Note: the PDK is modified. The flow below ran on IHP SG13G2 with a modified .lib file, in which the cells' delays, pin capacitances and power were randomly rescaled. The results are therefore not those of the original IHP SG13G2. The other PDK files (.lef, .gds, wire RC) are unchanged.

### src/rtl/hci_package.sv
// Shared HCI streamer command/flag types and the command arbiter state encoding.
package hci_package;

   localparam int unsigned HCI_ADDR_W = 32;
   localparam int unsigned HCI_LEN_W  = 32;

   typedef struct packed {
      logic [HCI_ADDR_W-1:0] base_addr;
      logic [HCI_LEN_W-1:0]  tot_len;
      logic [HCI_ADDR_W-1:0] d0_stride;
   } hci_streamer_addressgen_ctrl_t;

   typedef struct packed {
      logic in_progress;
      logic last_beat;
   } hci_streamer_addressgen_flags_t;

   typedef struct packed {
      logic                          req_start;
      hci_streamer_addressgen_ctrl_t addressgen_ctrl;
   } hci_streamer_ctrl_t;

   typedef struct packed {
      logic                           ready_start;
      logic                           done;
      hci_streamer_addressgen_flags_t addressgen_flags;
   } hci_streamer_flags_t;

   typedef enum logic [1:0] {
      ARB_IDLE  = 2'd0,
      ARB_ISSUE = 2'd1,
      ARB_BUSY  = 2'd2
   } hci_cmd_arb_state_t;

endpackage

### src/rtl/hci_core_cmd_arbiter_rr.sv
// Combinational round-robin select: first requester at or after rr_ptr, wrapping.
module hci_core_cmd_arbiter_rr #(
   parameter int unsigned NB_REQ = 2,
   parameter int unsigned ID_W   = $clog2(NB_REQ)
) (
   input  logic [NB_REQ-1:0] req,
   input  logic [ID_W-1:0]   rr_ptr,
   output logic [ID_W-1:0]   w,
   output logic              valid
);

   // Scan offsets 0..NB_REQ-1 from the pointer; first hit wins.
   always_comb begin
      int unsigned idx;
      valid = 1'b0;
      w     = '0;
      idx   = 0;
      for (int unsigned i = 0; i < NB_REQ; i++) begin
         idx = (32'(rr_ptr) + i) % NB_REQ;
         for (int unsigned k = 0; k < NB_REQ; k++) begin
            if (!valid && (k == idx) && req[k]) begin
               valid = 1'b1;
               w     = ID_W'(k);
            end
         end
      end
   end

endmodule

### src/rtl/hci_core_cmd_arbiter.sv
// Round-robin owner of a shared HCI streamer: grants one requester, issues its
// registered command, and routes completion flags back to that requester only.
module hci_core_cmd_arbiter
   import hci_package::*;
#(
   parameter int unsigned NB_REQ = 2,
   parameter int unsigned ID_W   = $clog2(NB_REQ)
) (
   input  logic                clk_i,
   input  logic                rst_i,
   input  logic                clear_i,
   input  logic                enable_i,
   input  hci_streamer_ctrl_t  ctrl_i  [NB_REQ],
   output hci_streamer_flags_t flags_o [NB_REQ],
   output hci_streamer_ctrl_t  ctrl_o,
   input  hci_streamer_flags_t flags_i,
   output logic [ID_W-1:0]     owner_o,
   output logic                busy_o
);

   hci_cmd_arb_state_t            state_q, state_d;
   logic [ID_W-1:0]               rr_ptr_q, rr_ptr_d;
   logic [ID_W-1:0]               owner_q, owner_d;
   hci_streamer_addressgen_ctrl_t cmd_q, cmd_d;
   logic [NB_REQ-1:0]             req_vec;
   logic [ID_W-1:0]               win;
   logic                          win_valid;

   // Gather request strobes into a vector for the selector.
   always_comb begin
      req_vec = '0;
      for (int unsigned k = 0; k < NB_REQ; k++) begin
         req_vec[k] = ctrl_i[k].req_start;
      end
   end

   hci_core_cmd_arbiter_rr #(
      .NB_REQ (NB_REQ),
      .ID_W   (ID_W)
   ) u_rr (
      .req    (req_vec),
      .rr_ptr (rr_ptr_q),
      .w      (win),
      .valid  (win_valid)
   );

   // State, pointer, owner and command registers; clear behaves like reset.
   always_ff @(posedge clk_i) begin
      if (rst_i || clear_i) begin
         state_q  <= ARB_IDLE;
         rr_ptr_q <= '0;
         owner_q  <= '0;
         cmd_q    <= '0;
      end else begin
         state_q  <= state_d;
         rr_ptr_q <= rr_ptr_d;
         owner_q  <= owner_d;
         cmd_q    <= cmd_d;
      end
   end

   // Next-state logic and per-requester flag routing.
   always_comb begin
      state_d                = state_q;
      rr_ptr_d               = rr_ptr_q;
      owner_d                = owner_q;
      cmd_d                  = cmd_q;
      ctrl_o.req_start       = 1'b0;
      ctrl_o.addressgen_ctrl = cmd_q;
      for (int unsigned k = 0; k < NB_REQ; k++) begin
         flags_o[k] = '0;
      end

      unique case (state_q)
         ARB_IDLE: begin
            if (enable_i && win_valid) begin
               for (int unsigned k = 0; k < NB_REQ; k++) begin
                  if (ID_W'(k) == win) begin
                     flags_o[k].ready_start = 1'b1;
                     cmd_d                  = ctrl_i[k].addressgen_ctrl;
                  end
               end
               owner_d = win;
               state_d = ARB_ISSUE;
            end
         end
         ARB_ISSUE: begin
            if (flags_i.ready_start) begin
               ctrl_o.req_start = 1'b1;
               state_d          = ARB_BUSY;
            end
         end
         ARB_BUSY: begin
            for (int unsigned k = 0; k < NB_REQ; k++) begin
               if (ID_W'(k) == owner_q) begin
                  flags_o[k].addressgen_flags = flags_i.addressgen_flags;
                  flags_o[k].done             = flags_i.done;
               end
            end
            if (flags_i.done) begin
               rr_ptr_d = (owner_q == ID_W'(NB_REQ - 1)) ? '0 : owner_q + ID_W'(1);
               state_d  = ARB_IDLE;
            end
         end
         default: state_d = ARB_IDLE;
      endcase

      // An abandoned command must not leak pulses to requesters or the streamer.
      if (rst_i || clear_i) begin
         ctrl_o.req_start = 1'b0;
         for (int unsigned k = 0; k < NB_REQ; k++) begin
            flags_o[k] = '0;
         end
      end
   end

   assign owner_o = owner_q;
   assign busy_o  = (state_q != ARB_IDLE);

endmodule

### config.mk
export PLATFORM = ihp-sg13g2
export DESIGN_NAME = hci_core_cmd_arbiter
export DESIGN_NICKNAME = d
export VERILOG_FILES = /design/src/rtl/hci_package.sv /design/src/rtl/hci_core_cmd_arbiter_rr.sv /design/src/rtl/hci_core_cmd_arbiter.sv
export SDC_FILE = /design/constraint.sdc
export NUM_CORES = 1
export LEC_CHECK = 0
export ABC_AREA = 0
export BUFFER_PORTS_ARGS = -buffer_cell sg13g2_buf_2
export CORE_ASPECT_RATIO = 1.25
export CORE_MARGIN = 24
export CORE_UTILIZATION = 51
export DETAILED_ROUTE_END_ITERATION = 8
export LIB_FILES = /design/modified/sg13g2_stdcell_typ_1p20V_25C.lib
export PLACE_DENSITY_LB_ADDON = 0.1
export SYNTH_ARGS = -nofsm -noshare
export SYNTH_HDL_FRONTEND = slang
export SYNTH_SLANG_ARGS = --single-unit
### constraint.sdc
create_clock -name clk_i -period 2.5 [get_ports clk_i]
set_input_delay 0.25 -clock clk_i [delete_from_list [all_inputs] [get_ports clk_i]]
set_output_delay 0.25 -clock clk_i [all_outputs]
set_load 0.01 [all_outputs]
### ihp-sg13g2_excerpts/config.mk
# Excerpt of ihp-sg13g2/config.mk
# The design's config.mk overrides what is set with ?=.
export DONT_USE_CELLS += \
sg13g2_lgcp_1 \
sg13g2_sighold \
sg13g2_slgcp_1 \
sg13g2_dfrbp_2
export IO_PLACER_V ?= Metal2
export IO_PLACER_H ?= Metal3
export CORE_MARGIN ?= 17.5
export PLACE_DENSITY ?= 0.65
export MIN_ROUTING_LAYER    ?= Metal2
export MAX_ROUTING_LAYER    ?= Metal5
### ihp-sg13g2_excerpts/tech.lef
# Excerpt of ihp-sg13g2/lef/sg13g2_tech.lef
LAYER Metal1
  TYPE ROUTING ;
  DIRECTION HORIZONTAL ;
  PITCH 0.42 ;
  WIDTH 0.16 ;
END Metal1
LAYER Metal2
  TYPE ROUTING ;
  DIRECTION VERTICAL ;
  PITCH 0.48 ;
  WIDTH 0.20 ;
END Metal2
LAYER Metal3
  TYPE ROUTING ;
  DIRECTION HORIZONTAL ;
  PITCH 0.42 ;
  WIDTH 0.20 ;
END Metal3
LAYER Metal4
  TYPE ROUTING ;
  DIRECTION VERTICAL ;
  PITCH 0.48 ;
  WIDTH 0.20 ;
END Metal4
LAYER Metal5
  TYPE ROUTING ;
  DIRECTION HORIZONTAL ;
  PITCH 0.42 ;
  WIDTH 0.20 ;
END Metal5
# Excerpt of ihp-sg13g2/lef/sg13g2_stdcell.lef
SITE CoreSite
  CLASS CORE ;
  SIZE 0.48 BY 3.78 ;
END CoreSite
### ihp-sg13g2_excerpts/setRC.tcl
# Excerpt of ihp-sg13g2/setRC.tcl
# kohm/um and pF/um, for estimates until the routed wires are extracted.
set_layer_rc -layer Metal2 -resistance 2.53519E-03 -capacitance 1.69121E-04
set_layer_rc -layer Metal3 -resistance 1.54329E-03 -capacitance 1.82832E-04
set_layer_rc -layer Metal4 -resistance 6.31424E-04 -capacitance 1.66454E-04
set_layer_rc -layer Metal5 -resistance 6.84051E-04 -capacitance 8.57431E-05
set_wire_rc -signal -resistance 2.07259E-03 -capacitance 1.73072E-04
set_wire_rc -clock -resistance 2.48603E-03 -capacitance 1.44812E-04
### ihp-sg13g2_excerpts/modified/cells.lib
/* Modified .lib (not the original IHP SG13G2 values) */
/* An excerpt, not the whole library; the values are the modified ones that the flow read. It holds,
   for a selection of cell families, the type with the most total area after synthesis of run 1.
   Some cells of the worst setup path after layout of run 1 are included. Some of that path's arcs
   have their delay table, with only the index points near the path's slews and loads. The other
   tables are samples, cut to their first index points. Everything else is left out. */
/* /design/modified/sg13g2_stdcell_typ_1p20V_25C.lib (modified) */
library (sg13g2_stdcell_typ_1p20V_25C) {
  delay_model : table_lookup;
  capacitive_load_unit (1,pf);
  leakage_power_unit : "1pW";
  time_unit : "1ns";
  voltage_unit : "1V";
  nom_voltage : 1.2;
  power_lut_template (POWER_7x7ds1) {
    variable_1 : input_transition_time;
    variable_2 : total_output_net_capacitance;
  }
  lu_table_template (TIMING_DELAY_7x7ds1) {
    variable_1 : input_net_transition;
    variable_2 : total_output_net_capacitance;
  }
  power_lut_template (passive_POWER_7x1ds1) {
    variable_1 : input_transition_time;
  }
  cell (sg13g2_a221oi_1) {
    area : 14.5152;
    cell_leakage_power : 116.813;
    pin (Y) {
      direction : "output";
      function : "!((A1*A2)+(B1*B2)+C1)";
      timing () {
        related_pin : "A1";
        timing_sense : negative_unate;
        timing_type : combinational;
        cell_rise (TIMING_DELAY_7x7ds1) {
          index_1 ("0.0186, 0.0966, 0.174");
          index_2 ("0.001, 0.0234");
          values ( \
            "0.0939752, 0.270468", \
            "0.118921, 0.297264", \
            "0.136234, 0.317463" \
          );
        }
      }
      internal_power () {
        related_pin : "C1";
        rise_power (POWER_7x7ds1) {
          index_1 ("0.0186, 0.0966, 0.174");
          index_2 ("0.001, 0.0234");
          values ( \
            "0.00333878, 0.00361872", \
            "0.00321042, 0.00340461", \
            "0.003331, 0.00340905" \
          );
        }
      }
    }
    pin (A1) {
      direction : "input";
      capacitance : 0.00225458;
      rise_capacitance : 0.00223535;
      fall_capacitance : 0.00227381;
    }
    pin (A2) {
      direction : "input";
      capacitance : 0.00228188;
      rise_capacitance : 0.00231858;
      fall_capacitance : 0.00224518;
    }
    pin (B1) {
      direction : "input";
      capacitance : 0.00222264;
      rise_capacitance : 0.00221632;
      fall_capacitance : 0.00222897;
    }
    pin (B2) {
      direction : "input";
      capacitance : 0.00229565;
      rise_capacitance : 0.00234479;
      fall_capacitance : 0.00224651;
    }
    pin (C1) {
      direction : "input";
      capacitance : 0.00217048;
      rise_capacitance : 0.00222936;
      fall_capacitance : 0.00211161;
    }
  }
  cell (sg13g2_and4_1) {
    area : 14.5152;
    cell_leakage_power : 89.6263;
    pin (X) {
      direction : "output";
      function : "(A*B*C*D)";
      timing () {
        related_pin : "A";
        timing_sense : positive_unate;
        timing_type : combinational;
        cell_rise (TIMING_DELAY_7x7ds1) {
          index_1 ("0.0186, 0.0966, 0.174");
          index_2 ("0.001, 0.0234");
          values ( \
            "0.13085, 0.226147", \
            "0.165439, 0.261525", \
            "0.193689, 0.290829" \
          );
        }
      }
    }
    pin (A) {
      direction : "input";
      capacitance : 0.00222758;
      rise_capacitance : 0.00221502;
      fall_capacitance : 0.00224015;
    }
    pin (B) {
      direction : "input";
      capacitance : 0.00234604;
      rise_capacitance : 0.00237844;
      fall_capacitance : 0.00231363;
    }
    pin (C) {
      direction : "input";
      capacitance : 0.00234172;
      rise_capacitance : 0.00238287;
      fall_capacitance : 0.00230057;
    }
    pin (D) {
      direction : "input";
      capacitance : 0.0023492;
      rise_capacitance : 0.00239923;
      fall_capacitance : 0.00229916;
    }
  }
  cell (sg13g2_buf_1) {
    area : 7.2576;
    cell_leakage_power : 62.8807;
    pin (X) {
      direction : "output";
      function : "A";
      timing () {
        related_pin : "A";
        timing_sense : positive_unate;
        timing_type : combinational;
        cell_rise (TIMING_DELAY_7x7ds1) {
          index_1 ("0.0186, 0.0966, 0.174");
          index_2 ("0.0234, 0.039");
          values ( \
            "0.0726485, 0.100101", \
            "0.0940136, 0.121511", \
            "0.107591, 0.135036" \
          );
        }
      }
    }
    pin (A) {
      direction : "input";
      capacitance : 0.00217285;
      rise_capacitance : 0.00220102;
      fall_capacitance : 0.00214469;
    }
  }
  cell (sg13g2_buf_2) {
    area : 9.072;
    pin (X) {
      direction : "output";
      function : "A";
      timing () {
        related_pin : "A";
        timing_sense : positive_unate;
        timing_type : combinational;
        cell_rise (TIMING_DELAY_7x7ds1) {
          index_1 ("0.0186, 0.0966, 0.174");
          index_2 ("0.001, 0.0468");
          values ( \
            "0.035323, 0.0795073", \
            "0.0589103, 0.103775", \
            "0.0741718, 0.11997" \
          );
        }
      }
    }
    pin (A) {
      direction : "input";
      capacitance : 0.00251449;
      rise_capacitance : 0.00255648;
      fall_capacitance : 0.0024725;
    }
  }
  cell (sg13g2_dfrbpq_1) {
    area : 48.9888;
    cell_leakage_power : 377.782;
    pin (Q) {
      direction : "output";
      function : "IQ";
      timing () {
        related_pin : "CLK";
        timing_sense : non_unate;
        timing_type : rising_edge;
        cell_rise (TIMING_DELAY_7x7ds1) {
          index_1 ("0.0186, 0.0966");
          index_2 ("0.039, 0.0648");
          values ( \
            "0.259575, 0.330007", \
            "0.297071, 0.367153" \
          );
        }
      }
    }
    pin (CLK) {
      direction : "input";
      capacitance : 0.00282507;
      rise_capacitance : 0.00302874;
      fall_capacitance : 0.00258746;
      internal_power () {
        rise_power (passive_POWER_7x1ds1) {
          index_1 ("0.0186, 0.0966");
          values ( \
            "0.0162388, 0.0156709" \
          );
        }
      }
    }
    pin (D) {
      direction : "input";
      capacitance : 0.00144801;
      rise_capacitance : 0.00143772;
      fall_capacitance : 0.00145831;
    }
    pin (RESET_B) {
      direction : "input";
      capacitance : 0.00518839;
      rise_capacitance : 0.00519852;
      fall_capacitance : 0.00517995;
    }
    ff (IQ,IQN) {
      clear : "RESET_B'";
      clocked_on : "CLK";
      next_state : "D";
    }
  }
  cell (sg13g2_inv_1) {
    area : 5.4432;
    cell_leakage_power : 31.5016;
    pin (Y) {
      direction : "output";
      function : "!(A)";
      timing () {
        related_pin : "A";
        timing_sense : negative_unate;
        timing_type : combinational;
        cell_rise (TIMING_DELAY_7x7ds1) {
          index_1 ("0.0186, 0.0966");
          index_2 ("0.0234, 0.039, 0.0648");
          values ( \
            "0.08235, 0.124293, 0.19353", \
            "0.123558, 0.167172, 0.236632" \
          );
        }
      }
    }
    pin (A) {
      direction : "input";
      capacitance : 0.00235131;
      rise_capacitance : 0.00239374;
      fall_capacitance : 0.00230888;
    }
  }
  cell (sg13g2_mux2_1) {
    area : 18.144;
    cell_leakage_power : 96.0722;
    pin (X) {
      direction : "output";
      function : "(!S*A0)+(S*A1)";
      timing () {
        related_pin : "A0";
        timing_sense : positive_unate;
        timing_type : combinational;
        cell_rise (TIMING_DELAY_7x7ds1) {
          index_1 ("0.0186, 0.0966, 0.174");
          index_2 ("0.001, 0.0234, 0.039");
          values ( \
            "0.0598771, 0.1134, 0.147043", \
            "0.0867929, 0.140568, 0.174284", \
            "0.105109, 0.159561, 0.193385" \
          );
        }
      }
    }
    pin (A0) {
      direction : "input";
      capacitance : 0.00205761;
      rise_capacitance : 0.00208903;
      fall_capacitance : 0.00202618;
    }
    pin (A1) {
      direction : "input";
      capacitance : 0.00213461;
      rise_capacitance : 0.00216591;
      fall_capacitance : 0.00210332;
    }
    pin (S) {
      direction : "input";
      capacitance : 0.00373723;
      rise_capacitance : 0.00377148;
      fall_capacitance : 0.00370298;
    }
  }
  cell (sg13g2_nand2_1) {
    area : 7.2576;
    cell_leakage_power : 49.5598;
    pin (Y) {
      direction : "output";
      function : "!(A*B)";
      timing () {
        related_pin : "A";
        timing_sense : negative_unate;
        timing_type : combinational;
        cell_rise (TIMING_DELAY_7x7ds1) {
          index_1 ("0.0186, 0.0966");
          index_2 ("0.001, 0.0234");
          values ( \
            "0.0172657, 0.0660138", \
            "0.0332163, 0.0984299" \
          );
        }
      }
    }
    pin (A) {
      direction : "input";
      capacitance : 0.0024819;
      rise_capacitance : 0.00251777;
      fall_capacitance : 0.00244603;
    }
    pin (B) {
      direction : "input";
      capacitance : 0.00256118;
      rise_capacitance : 0.00266259;
      fall_capacitance : 0.00245977;
    }
  }
  cell (sg13g2_nor2_2) {
    area : 10.8864;
    pin (Y) {
      direction : "output";
      function : "!(A+B)";
      timing () {
        related_pin : "B";
        timing_sense : negative_unate;
        timing_type : combinational;
        cell_fall (TIMING_DELAY_7x7ds1) {
          index_1 ("0.0966, 0.174");
          index_2 ("0.001, 0.0234");
          values ( \
            "0.0448146, 0.100978", \
            "0.0563549, 0.130922" \
          );
        }
      }
    }
    pin (A) {
      direction : "input";
      capacitance : 0.00539709;
      rise_capacitance : 0.00535457;
      fall_capacitance : 0.00543961;
    }
    pin (B) {
      direction : "input";
      capacitance : 0.00521202;
      rise_capacitance : 0.00534854;
      fall_capacitance : 0.00507548;
    }
  }
  cell (sg13g2_nor4_1) {
    area : 10.8864;
    cell_leakage_power : 35.9142;
    pin (Y) {
      direction : "output";
      function : "!(A+B+C+D)";
      internal_power () {
        related_pin : "D";
        rise_power (POWER_7x7ds1) {
          index_1 ("0.0186, 0.0966, 0.174");
          index_2 ("0.001, 0.0234");
          values ( \
            "0.00387126, 0.00420094", \
            "0.00368971, 0.00395253", \
            "0.00379807, 0.00387875" \
          );
        }
      }
    }
    pin (A) {
      direction : "input";
      capacitance : 0.00277768;
      rise_capacitance : 0.00274573;
      fall_capacitance : 0.00280961;
    }
    pin (B) {
      direction : "input";
      capacitance : 0.00279279;
      rise_capacitance : 0.0027843;
      fall_capacitance : 0.00280127;
    }
    pin (C) {
      direction : "input";
      capacitance : 0.00276427;
      rise_capacitance : 0.00277714;
      fall_capacitance : 0.00275139;
    }
    pin (D) {
      direction : "input";
      capacitance : 0.00263431;
      rise_capacitance : 0.00271975;
      fall_capacitance : 0.00254888;
    }
  }
  cell (sg13g2_o21ai_1) {
    area : 9.072;
    cell_leakage_power : 84.8488;
    pin (Y) {
      direction : "output";
      function : "!((A1+A2)*B1)";
      timing () {
        related_pin : "A1";
        timing_sense : negative_unate;
        timing_type : combinational;
        cell_rise (TIMING_DELAY_7x7ds1) {
          index_1 ("0.0186, 0.0966");
          index_2 ("0.001, 0.0234, 0.039");
          values ( \
            "0.0481259, 0.161011, 0.238308", \
            "0.0686508, 0.184343, 0.261844" \
          );
        }
      }
    }
    pin (A1) {
      direction : "input";
      capacitance : 0.00269724;
      rise_capacitance : 0.00277134;
      fall_capacitance : 0.00262314;
    }
    pin (A2) {
      direction : "input";
      capacitance : 0.00267248;
      rise_capacitance : 0.00282203;
      fall_capacitance : 0.00252293;
    }
    pin (B1) {
      direction : "input";
      capacitance : 0.0025677;
      rise_capacitance : 0.0026397;
      fall_capacitance : 0.00249571;
    }
  }
  cell (sg13g2_or2_1) {
    area : 9.072;
    cell_leakage_power : 41.3622;
    pin (X) {
      direction : "output";
      function : "(A+B)";
      timing () {
        related_pin : "A";
        timing_sense : positive_unate;
        timing_type : combinational;
        cell_rise (TIMING_DELAY_7x7ds1) {
          index_1 ("0.0186, 0.0966, 0.174");
          index_2 ("0.001, 0.0234, 0.039");
          values ( \
            "0.042275, 0.0917557, 0.124331", \
            "0.0701478, 0.120021, 0.152636", \
            "0.0881227, 0.138648, 0.171232" \
          );
        }
      }
    }
    pin (A) {
      direction : "input";
      capacitance : 0.00261688;
      rise_capacitance : 0.00260686;
      fall_capacitance : 0.00262688;
    }
    pin (B) {
      direction : "input";
      capacitance : 0.00243495;
      rise_capacitance : 0.0024899;
      fall_capacitance : 0.00237999;
    }
  }
  cell (sg13g2_tiehi) {
    area : 7.2576;
    cell_leakage_power : 42.3883;
    pin (L_HI) {
      direction : "output";
      function : "1";
    }
  }
}
Results with the modified .lib:
The excerpt's cells in the synthesized netlist of run 1

Cells by type:

| cell             | count | total area (um^2) |
|---|---|---|
| dfrbpq_1         | 100   | 4898.9 |
| a221oi_1         | 96    | 1393.5 |
| nor4_1           | 97    | 1056.0 |
| nand2_1          | 98    | 711.2 |
| inv_1            | 98    | 533.4 |
| buf_1            | 36    | 261.3 |
| buf_2            | 17    | 154.2 |
| mux2_1           | 3     | 54.4 |
| o21ai_1          | 2     | 18.1 |
| or2_1            | 2     | 18.1 |
| and4_1           | 1     | 14.5 |
| nor2_2           | 1     | 10.9 |
| tiehi            | 1     | 7.3 |
| other types (11) | 39    | 489.9 |
| all cells        | 591   | 9621.8 |

Worst setup path after layout of run 1, arc by arc

Loads are pin plus wire capacitance. Wire resistance can move a delay away from a plain table lookup.

Kind: reg-to-output
Launch clock arrival: 0.1683 ns

Arc by arc:

| cell     | arc      | transitions  | wire delay to the input (ns) | input transition (ns) | load (pF) | cell delay (ns) | arrival at the output (ns) |
|---|---|---|---|---|---|---|---|
| dfrbpq_1 | CLK -> Q | rise -> rise | 0.0000                       | 0.0159                | 0.0393    | 0.2586          | 0.4269 |
| nor2_2   | B -> Y   | rise -> fall | 0.0008                       | 0.1610                | 0.0151    | 0.0992          | 0.5270 |
| inv_1    | A -> Y   | fall -> rise | 0.0002                       | 0.0680                | 0.0247    | 0.1118          | 0.6390 |
| buf_1    | A -> X   | rise -> rise | 0.0001                       | 0.1059                | 0.0262    | 0.1004          | 0.7395 |
| buf_1    | A -> X   | rise -> rise | 0.0002                       | 0.0714                | 0.0306    | 0.0996          | 0.8393 |
| buf_1    | A -> X   | rise -> rise | 0.0005                       | 0.0824                | 0.0357    | 0.1111          | 0.9509 |
| buf_1    | A -> X   | rise -> rise | 0.0007                       | 0.0953                | 0.0308    | 0.1065          | 1.0580 |
| buf_1    | A -> X   | rise -> rise | 0.0004                       | 0.0828                | 0.0329    | 0.1066          | 1.1650 |
| buf_2    | A -> X   | rise -> rise | 0.0006                       | 0.0881                | 0.0157    | 0.0706          | 1.2362 |

Arrival time: 1.2364 ns
Data required time: 2.2500 ns
Slack: 1.0136 ns

Results with the modified .lib:
==> run_results.csv, run 1 <==
group,metric,value,unit
logic_synthesis,synth_area_leader_cell,"dfrbpq_1",
sta,worst_pin_slew,0.204,ns
logic_synthesis,synth_area,0.00962,sq mm
pwr,power.switching,0.695,mW
global_routing,grt_util_metal3,18.2,%
cts,cts_buffers,17,
logic_synthesis,syn_inst,591,
pwr,leakage,231,nW
sta,fin_crit,1.49,ns
route,via_count,6013,
die,dieHeight,202,um
global_routing,grt_pass1_wl,44100,um
final_layout,diodes,0,
die,die_x,171,um
route,drt_first_pass_iters,4,
cts,path_clk_slew,0.02,ns
critical_path,worstPathCellList,"nor2_2 -> inv_1 -> buf_1 -> buf_1 -> buf_1 -> buf_1 -> buf_1 -> buf_2",
route,wl_per_cell,29.6,um
sta,drv_fanout,1,
critical_path,worstPathMaxFanout,8,
critical_path,reg2reg_depth,9,
sta,final-setup-viol-count,0,
pwr,p_int,5.06,mW
logic_synthesis,ys_types,24,
cts,tritoncts,"done",
critical_path,r2r-end,"ctrl_o[49]",
pwr,peakVddDrop,15300,uV
sta,tns,0,ns
critical_path,cp.arrival,1.24,ns
critical_path,reg2reg_slack,1.16,ns
global_routing,grt_busiest_layer,"Metal2",
global_routing,groute.usage.overall,11.7,%
cts,cts_sinks,100,
global_routing,grt_max_degree,17,
cts,ctsLongestPathBuffers,2,
status,status,"complete, but fails checks",
route,ant_nets,0,
cts,cts_setup_buffers,0,
logic_synthesis,yosys_warnings,1,
place,port_buffers,308,
final_layout,n_fill_cell,821,
logic_synthesis,synth.area.top_cells,"dfrbpq_1 (51%), a221oi_1 (14%), nor4_1 (11%)",
sta,fmax,673,MHz
cts,post_cts_resized,0,
cts,cts_root_buffer,"buf_8",
global_routing,use_metal4,0.835,%
place,dp.cells,1020,
cts,htreeDepth,4,
sta,finalCritPeriodShare,59.5,%
critical_path,slowest_delay,0.26,ns
pwr,powerDensity,413,mW/mm^2
sta,clock_skew,0.00620,ns
final_layout,layoutNonFillerInstCount,1049,
place,dpl.hpwl,26400,um
critical_path,cp-end-kind,"output pin",
critical_path,crit_type,"flip-flop to output pin",
logic_synthesis,yosys_most_used_dff,"dfrbpq_1",
critical_path,crit_slowest_cell,"dfrbpq_1",
logic_synthesis,synth_most_common_cell,"dfrbpq_1",
logic_synthesis,synth-seq-cells,100,
logic_synthesis,synth_common_cells,"dfrbpq_1 (100), inv_1 (98), nand2_1 (98)",
global_routing,grt-ovfl-total,0,
critical_path,critical_path_required,2.25,ns
die,io_pins,309,
logic_synthesis,synth_top_area_share,50.9,%
global_routing,grt_pass1_vias,6035,
critical_path,endpoint,"busy_o",
sta,slew_viol_final,0,
route,viasPerCell,5.73,
critical_path,reg2reg_from,"state_q[0]",
route,route.detailed.drc,0,
critical_path,crit_start,"state_q[0]",
pwr,swShare,12.1,%
sta,hold_ws,0.222,ns
cts,postCtsHoldBufs,0,
cts,clkLatencyLatePin,0.17,ns
global_routing,grt_antenna_before_repair,0,
hold_path,hold_class,"input port to flip-flop",
pwr,p_clk_share,34.2,%
route,wl,31000,um
critical_path,setup.worst_path.start_class,"flip-flop",
sta,grt_setup_unrepaired,"false",
pwr,power_frac_seq,58.4,%
sta,hold_viol,0,
logic_synthesis,seq_area_frac_synth,50.9,%
final_layout,layout.nets,1241,
die,nWellTaps,0,
global_routing,use_metal2,29.1,%
die,core,0.0180,sq mm
place,routabilityCongestion,0.641,
run,maxCapViolCount,0,
critical_path,crit_top_cell,"buf_1",
status,violations,"fanout limit",
die,dieArea,0.0344,sq mm
route,drt-initial-drc-count,565,
die,initial_core_util,53.3,%
pwr,comb_power_share,7.4,%
sta,timing.slew.headroom,91.9,%
die,fp-row-count,39,
final_layout,syn_to_final_growth,45.0,%
logic_synthesis,synth_area_per_cell,16.3,sq um
final_layout,drive_above_1_share,32.2,%
## registers in the layout, summed over array words and instances, names as in the netlist
name / count
state_q: 2
owner_o: 1
ctrl_o: 96
rr_ptr_q: 1
## cell families (layout without fill, tap and decap cells)
family | count (synthesis) | after routing | synth area share (%)
mux | 3 | 3 | 0.566
compound gates | 99 | 99 | 14.8
other cells | 1 | 100 | 0.0754
flops | 100 | 100 | 50.9
simple gates | 221 | 221 | 20.8
buf+inv | 167 | 526 | 12.8
## worst min-delay path by stage
stage                     depth (start not counted)  slack (ns)       start    endpoint
after floorplan                                   2        0.28  ctrl_o[37]  ctrl_o[37]
after global placement                            2        0.27   ctrl_o[3]   ctrl_o[3]
after detailed placement                          2        0.27   ctrl_o[5]   ctrl_o[5]
after CTS                                         3        0.21  ctrl_i[21]  ctrl_o[21]
after global routing                              3        0.20  ctrl_i[21]  ctrl_o[21]
final                                             3        0.22   ctrl_i[5]   ctrl_o[5]
## critical path, delay by kind of cell, from the launching register on
kind	cells	cell delay [ns]
DFF	1	0.26
and+or+nand+nor	1	0.10
buffers and inverters	7	0.71
## power by group through the flow
stage          Sequential, mW  Clock (mW)  Combinational [mW]
5_1_grt                  3.37        2.05               0.462
6_report                 3.36        1.97               0.428
2_1_floorplan            3.39           0               0.155
3_5_place_dp             3.38           0               0.421
3_3_place_gp             3.38           0               0.412
4_1_cts                  3.36        1.99               0.423
## per-layer routing
layer	routed length, um	part of all wire (%)
Metal5	6	0.019
Metal4	1520	4.9
Metal3	14000	45
Metal2	15500	50
## cells in the final DEF, fill, tap and decap left out
master / instances
buf_16: 16
o21ai_1: 2
nand2b_1: 4
nand3_1: 1
buf_8: 1
nor2_1: 10
nand4_1: 1
nor3_1: 2
tiehi: 100
buf_1: 91
nand2_1: 98
nand3b_1: 2
buf_2: 320
or2_1: 2
nor2_2: 1
inv_1: 98
nor4_1: 97
or3_1: 1
and4_1: 1
a21oi_1: 1
dfrbpq_1: 100
and2_1: 1
a221oi_1: 96
mux2_1: 3
## per-stage QoR
step	setup WS, ns	power [mW]	cell area (sq um)	utilization (%)
final	1.01	5.76	14000	77.3
after global routing	0.904	5.87	14000	77.3
after CTS	1.03	5.77	14000	77.3
after detailed placement	1.20	3.80	13100	72.6
after global placement	1.31	3.79	13100	72.6
after floorplan	1.50	3.54	10300	-
## final cells by class
class	count	area, sq um	area share (%)
clock buffers	29	858	6.15
inverters	98	533	3.82
multi-input cells	323	3480	24.9
flip-flops and latches	100	4900	35.1
tie cells	100	726	5.20
repair buffers	399	3450	24.8
(Power assumes the default switching activity.)
==> run 2, diff against run 1 <==
ABC_AREA = 1   (was 0)
CORE_UTILIZATION = 46   (was 51)
clock period = 1.25 ns   (was 2.5 ns; I/O delays follow)
Results with the modified .lib:
==> run 2 against run 1 <==
- the flow still finishes with violations (fanout limit)
- die area rose by 30%
- cell count rose by 49%
- wire length rose by 7.5%
- clock skew fell by 0.00079 ns
- design area rose by 20%
- via count rose by 21%
- critical path depth did not move
- utilization fell by 13 points
- non-clock buffer count rose by 30
- worst setup slack got worse by 0.78 ns
- clock power rose by 100%
- largest cell class is now multi-input combinational cells
- highest routed layer unchanged
==> run_results.csv, run 2 <==
group,metric,value,unit
hold_path,hold_class,"input port to flip-flop",
pwr,peakVddDrop,14600,uV
status,violations,"fanout limit",
sta,timing.slew.headroom,92.2,%
logic_synthesis,synth-seq-cells,100,
cts,htreeDepth,4,
cts,cts_setup_buffers,0,
sta,tns,0,ns
critical_path,crit_type,"flip-flop to output pin",
cts,postCtsHoldBufs,0,
route,viasPerCell,4.68,
sta,drv_fanout,1,
cts,post_cts_resized,0,
logic_synthesis,synth_area,0.0123,sq mm
cts,path_clk_slew,0.02,ns
route,ant_nets,0,
global_routing,grt_pass1_wl,49000,um
place,dpl.hpwl,28400,um
die,core,0.0259,sq mm
sta,hold_viol,0,
global_routing,grt-ovfl-total,0,
place,routabilityCongestion,0.584,
pwr,totalPowerFinal,11.9,mW
pwr,powerDensity,712,mW/mm^2
sta,finalCritPeriodShare,80.9,%
final_layout,drive_above_1_share,22.3,%
route,wl,33400,um
route,drt-initial-drc-count,302,
critical_path,setup.worst_path.start_class,"flip-flop",
sta,fin_ws,0.238,ns
die,nWellTaps,0,
global_routing,grt_max_degree,17,
final_layout,mostFrequentLayoutCell,"buf_2",
place,place_area,0.0159,sq mm
logic_synthesis,synth_common_cells,"nand2_1 (294), inv_1 (293), nand3_1 (195)",
route,via_count,7293,
sta,slew_viol_final,0,
logic_synthesis,yosys_most_used_dff,"dfrbpq_1",
critical_path,crit_slowest_cell,"dfrbpq_1",
logic_synthesis,syn_inst,1079,
final_layout,diodes,0,
logic_synthesis,synth_top_area_share,39.9,%
final_layout,layoutNonFillerInstCount,1559,
cts,tritoncts,"done",
final_layout,layout.nets,1751,
die,die_x,194,um
logic_synthesis,synth_area_leader_cell,"dfrbpq_1",
logic_synthesis,synth_most_common_cell,"nand2_1",
run,maxCapViolCount,0,
sta,fmax,989,MHz
route,route.detailed.drc,0,
cts,ctsLongestPathBuffers,2,
sta,grt_setup_unrepaired,"false",
sta,worst_pin_slew,0.196,ns
place,port_buffers,308,
place,dp.cells,1530,
global_routing,grt_pass1_vias,7283,
logic_synthesis,seq_area_frac_synth,39.9,%
sta,fin_crit,1.01,ns
route,drt_first_pass_iters,5,
cts,cts_sinks,100,
critical_path,cp-end-kind,"output pin",
sta,clock_skew,0.00541,ns
critical_path,worstPathCellList,"inv_2 -> nand2_1 -> nor2_2 -> buf_8 -> buf_1 -> nand3_1 -> inv_1 -> buf_2",
sta,final-setup-viol-count,0,
route,wl_per_cell,21.4,um
final_layout,final_cell_mix,"buf_2 (325), nand2_1 (294), inv_1 (293)",
final_layout,final_util,64.6,%
critical_path,worstPathMaxFanout,8,
critical_path,cp.arrival,0.89,ns
status,status,"complete, but fails checks",
final_layout,syn_to_final_growth,36.6,%
final_layout,largest_reg_flops,96,
logic_synthesis,yosys_warnings,1,
cts,cts_root_buffer,"buf_8",
die,initial_core_util,47.3,%
die,dieArea,0.0448,sq mm
final_layout,n_fill_cell,1563,
die,io_pins,309,
final_layout,stdcell_area,0.0168,sq mm
critical_path,critical_path_required,1.12,ns
critical_path,slowest_delay,0.18,ns
logic_synthesis,ys_types,19,
global_routing,grt_antenna_before_repair,0,
cts,clkLatencyLatePin,0.17,ns
sta,hold_ws,0.111,ns
cts,cts_buffers,17,
global_routing,groute.usage.overall,9.72,%
die,dieHeight,231,um
logic_synthesis,synth.area.top_cells,"dfrbpq_1 (40%), nand2_1 (17%), nand3_1 (14%)",
die,fp-row-count,47,
pwr,leakage,434,nW
place,dp_slack,0.301,ns
logic_synthesis,synth_area_per_cell,11.4,sq um
[run 2: cell count changes after synthesis, moves of 2 or more]
| cell | delta |
|---|---|
| nand2_1 | +196 |
| nor2_1 | -6 |
| a221oi_1 | -96 |
| mux2_1 | -3 |
| nor3_1 | +3 |
| nand3_1 | +194 |
| buf_4 | +3 |
| nor4_1 | -97 |
| nand3b_1 | -2 |
| inv_1 | +195 |
| o21ai_1 | +97 |
| buf_1 | -6 |
| buf_2 | +12 |
[run 2: logic make-up after synthesis]
group	Yosys count	share of synthesized area [%]
AOI/OAI and AO/OA	100	7.39
buffers and inverters	372	19.6
DFF	100	39.9
other	1	0.0592
and+or+nand+nor	506	33.1
[run 2: power by group]
part / switching, mW / total, mW / internal, mW
Sequential: 0.0378 / 6.68 / 6.65
Combinational: 0.598 / 1.27 / 0.676
Clock: 0.990 / 3.97 / 2.98
Total: 1.63 / 11.9 / 10.3
[run 2: area by class of cell]
cell class | count | area, sq um | area share (%)
Tie cell | 100 | 726 | 4.33
Sequential cell | 100 | 4900 | 29.2
Clock buffer | 29 | 858 | 5.12
Timing Repair Buffer | 429 | 3700 | 22.1
Inverter | 295 | 1610 | 9.63
Multi-Input combinational cell | 606 | 4960 | 29.6
[run 2: critical path: cells and delay by family (launching register included)]
kind / cells / cell delay (ns)
flip-flops: 1 / 0.18
AND/OR/NAND/NOR: 3 / 0.26
buffers and inverters: 5 / 0.26
[run 2: layer usage]
layer / GRT usage (%) / routed length [um] / vias up
Metal2: 23.9 / 17500 / 3040
Metal3: 15.5 / 14900 / 114
Metal4: 0.184 / 901 / 2
Metal5: 0 / 1 / -
Metal1: - / - / 4137
[run 2: final timing paths]
kind,cells after the start,slack (ns),to,from
max,8,0.24,flags_o[7],state_q[1]
min,3,0.11,state_q[1],flags_i[3]
max reg2reg,9,0.31,ctrl_o[78],state_q[1]
min reg2reg,2,0.26,rr_ptr_q,rr_ptr_q
==> run 3, diff against run 2 <==
clock period = 0.88 ns   (was 1.25 ns; I/O delays follow)
Results with the modified .lib:
==> run 3 against run 2 <==
- the flow still finishes with violations (fanout limit)
- via count up 0.52%
- register-to-register slack got worse by 0.23 ns
- highest routed layer is now Metal4
- die area is the same
- wire length grew 0.98%
- clock skew down 0.00099 ns
- cell count grew 1.0%
- sequential power grew 42%
- clock power increased by 42%
- sequential share of layout area shrank 0.61 points
- combinational power up 53%
==> run_results.csv, run 3 (synthesized netlist as in run 2, its figures left out) <==
group,metric,value,unit
place,port_buffers,308,
critical_path,crit_buf_inv,5,
route,wl_metal3,14700,um
final_layout,largest_reg_flops,96,
sta,worst_pin_slew,0.162,ns
route,wl_per_cell,21.4,um
sta,clock_skew,0.00443,ns
route,route.detailed.drc,0,
critical_path,critical_path_required,0.79,ns
global_routing,use_metal2,24.7,%
hold_path,hold_class,"input port to flip-flop",
pwr,powerDensity,997,mW/mm^2
global_routing,grt-ovfl-total,0,
place,routabilityCongestion,0.584,
final_layout,drive_above_1_share,24.4,%
place,place_area,0.0161,sq mm
critical_path,slowest_delay,0.18,ns
final_layout,syn_to_final_growth,39.5,%
cts,htreeDepth,4,
critical_path,cp-end-kind,"output pin",
sta,final-setup-viol-count,0,
final_layout,layoutNonFillerInstCount,1575,
global_routing,grt_pass1_vias,7312,
die,die_x,194,um
critical_path,cp.arrival,0.75,ns
sta,timing.slew.headroom,93.5,%
cts,cts_root_buffer,"buf_8",
final_layout,diodes,0,
route,wl_metal4,980,um
die,nWellTaps,0,
cts,cts_sinks,100,
die,dieHeight,231,um
status,status,"complete, but fails checks",
final_layout,mostFrequentLayoutCell,"buf_2",
final_layout,final_cell_mix,"buf_2 (340), inv_1 (293), nand2_1 (292)",
critical_path,crit_slowest_cell,"dfrbpq_1",
sta,fin_crit,0.835,ns
pwr,leakage,429,nW
die,fp-row-count,47,
cts,clkLatencyLatePin,0.17,ns
pwr,peakVddDrop,88000,uV
die,io_pins,309,
global_routing,use_metal4,0.0870,%
route,drt-initial-drc-count,320,
sta,finalCritPeriodShare,94.8,%
sta,drv_fanout,1,
run,maxCapViolCount,0,
die,initial_core_util,47.3,%
route,drt_first_pass_iters,4,
cts,path_clk_slew,0.02,ns
critical_path,crit_type,"flip-flop to output pin",
sta,hold_ws,0.0860,ns
final_layout,stdcell_area,0.0171,sq mm
global_routing,grt_antenna_before_repair,0,
global_routing,grt_max_degree,17,
critical_path,worstPathMaxFanout,5,
die,core,0.0259,sq mm
place,dp.cells,1540,
route,via_count,7331,
global_routing,grt_pass1_wl,49900,um
sta,grt_setup_unrepaired,"true",
critical_path,setup.worst_path.start_class,"flip-flop",
critical_path,worstPathCellList,"inv_4 -> nand2_2 -> nor2_2 -> buf_4 -> buf_8 -> nand3_1 -> inv_1 -> buf_2",
final_layout,final_util,66.0,%
global_routing,groute.usage.overall,9.81,%
cts,cts_buffers,17,
route,wl,33700,um
route,ant_nets,0,
cts,ctsLongestPathBuffers,2,
route,wl_metal2,18000,um
critical_path,critical-path-top-delay-family,"buffers and inverters",
global_routing,grt_util_metal3,15.3,%
place,dpl.hpwl,28600,um
route,viasPerCell,4.65,
cts,tritoncts,"done",
sta,slew_viol_final,0,
die,dieArea,0.0448,sq mm
status,violations,"fanout limit",
cts,postCtsHoldBufs,0,
global_routing,grt_busiest_layer,"Metal2",
sta,fmax,1200,MHz
sta,hold_viol,0,
final_layout,layout.nets,1767,
## run 3: cell count changes in the layout (fill, tap and decap cells not counted)
cell and delta:
buf_1 -16, buf_2 +15, buf_4 +8, buf_8 +9, dfrbpq_1 -1, dfrbpq_2 +1
nand2_1 -2, nand2_2 +2, nor2_1 -2, nor2_2 +2
## run 3: power by group
part / internal, mW / switching, mW
combinational: 1.07 / 0.865
clock: 4.23 / 1.40
sequential: 9.44 / 0.0542
## run 3: worst paths after layout
kind              cells past startpoint          to       start  slack [ns]
setup / recovery                      8  flags_o[7]  state_q[0]        0.05
hold / removal                        3  state_q[1]  flags_i[3]        0.09
setup reg to reg                      9  ctrl_o[49]  state_q[0]        0.08
hold reg to reg                       2    rr_ptr_q    rr_ptr_q        0.26
## run 3: repair_timing
action / in CTS / in global routing
setup buffers: 1 / 5
gates resized for setup: 3 / 17
pin swaps: 1 / 1
endpoints found under the setup margin: 2 / 59
## run 3: layer usage
metal	up-vias	part of all wire, %
Metal1	4174	-
Metal2	3034	53
Metal5	-	0
Metal4	0	2.9
Metal3	123	44
## run 3: tightest hold or removal path: cells and delay by family
family,cells,cell delay (ns)
compound gates,1,0.06
buf+inv,1,0.04
simple gates,1,0.03
## run 3: area by class of cell
class / instances / area [sq um]
repair buffers: 445 / 4050
multi-input cells: 606 / 4980
fillers: 1510 / 8800
inverters: 295 / 1610
tie cells: 100 / 726
flip-flops and latches: 100 / 4900
clock buffers: 29 / 858
## run 3: per-stage QoR
step | worst slack (ns) | TNS [ns] | total power, mW
3_3_place_gp | 0.0435 | 0 | 11.4
3_5_place_dp | 0.0516 | 0 | 11.4
6_report | 0.0454 | 0 | 17.1
4_1_cts | 0.00247 | 0 | 17.1
2_1_floorplan | 0.188 | 0 | 10.5
5_1_grt | -0.0306 | -0.0992 | 17.5
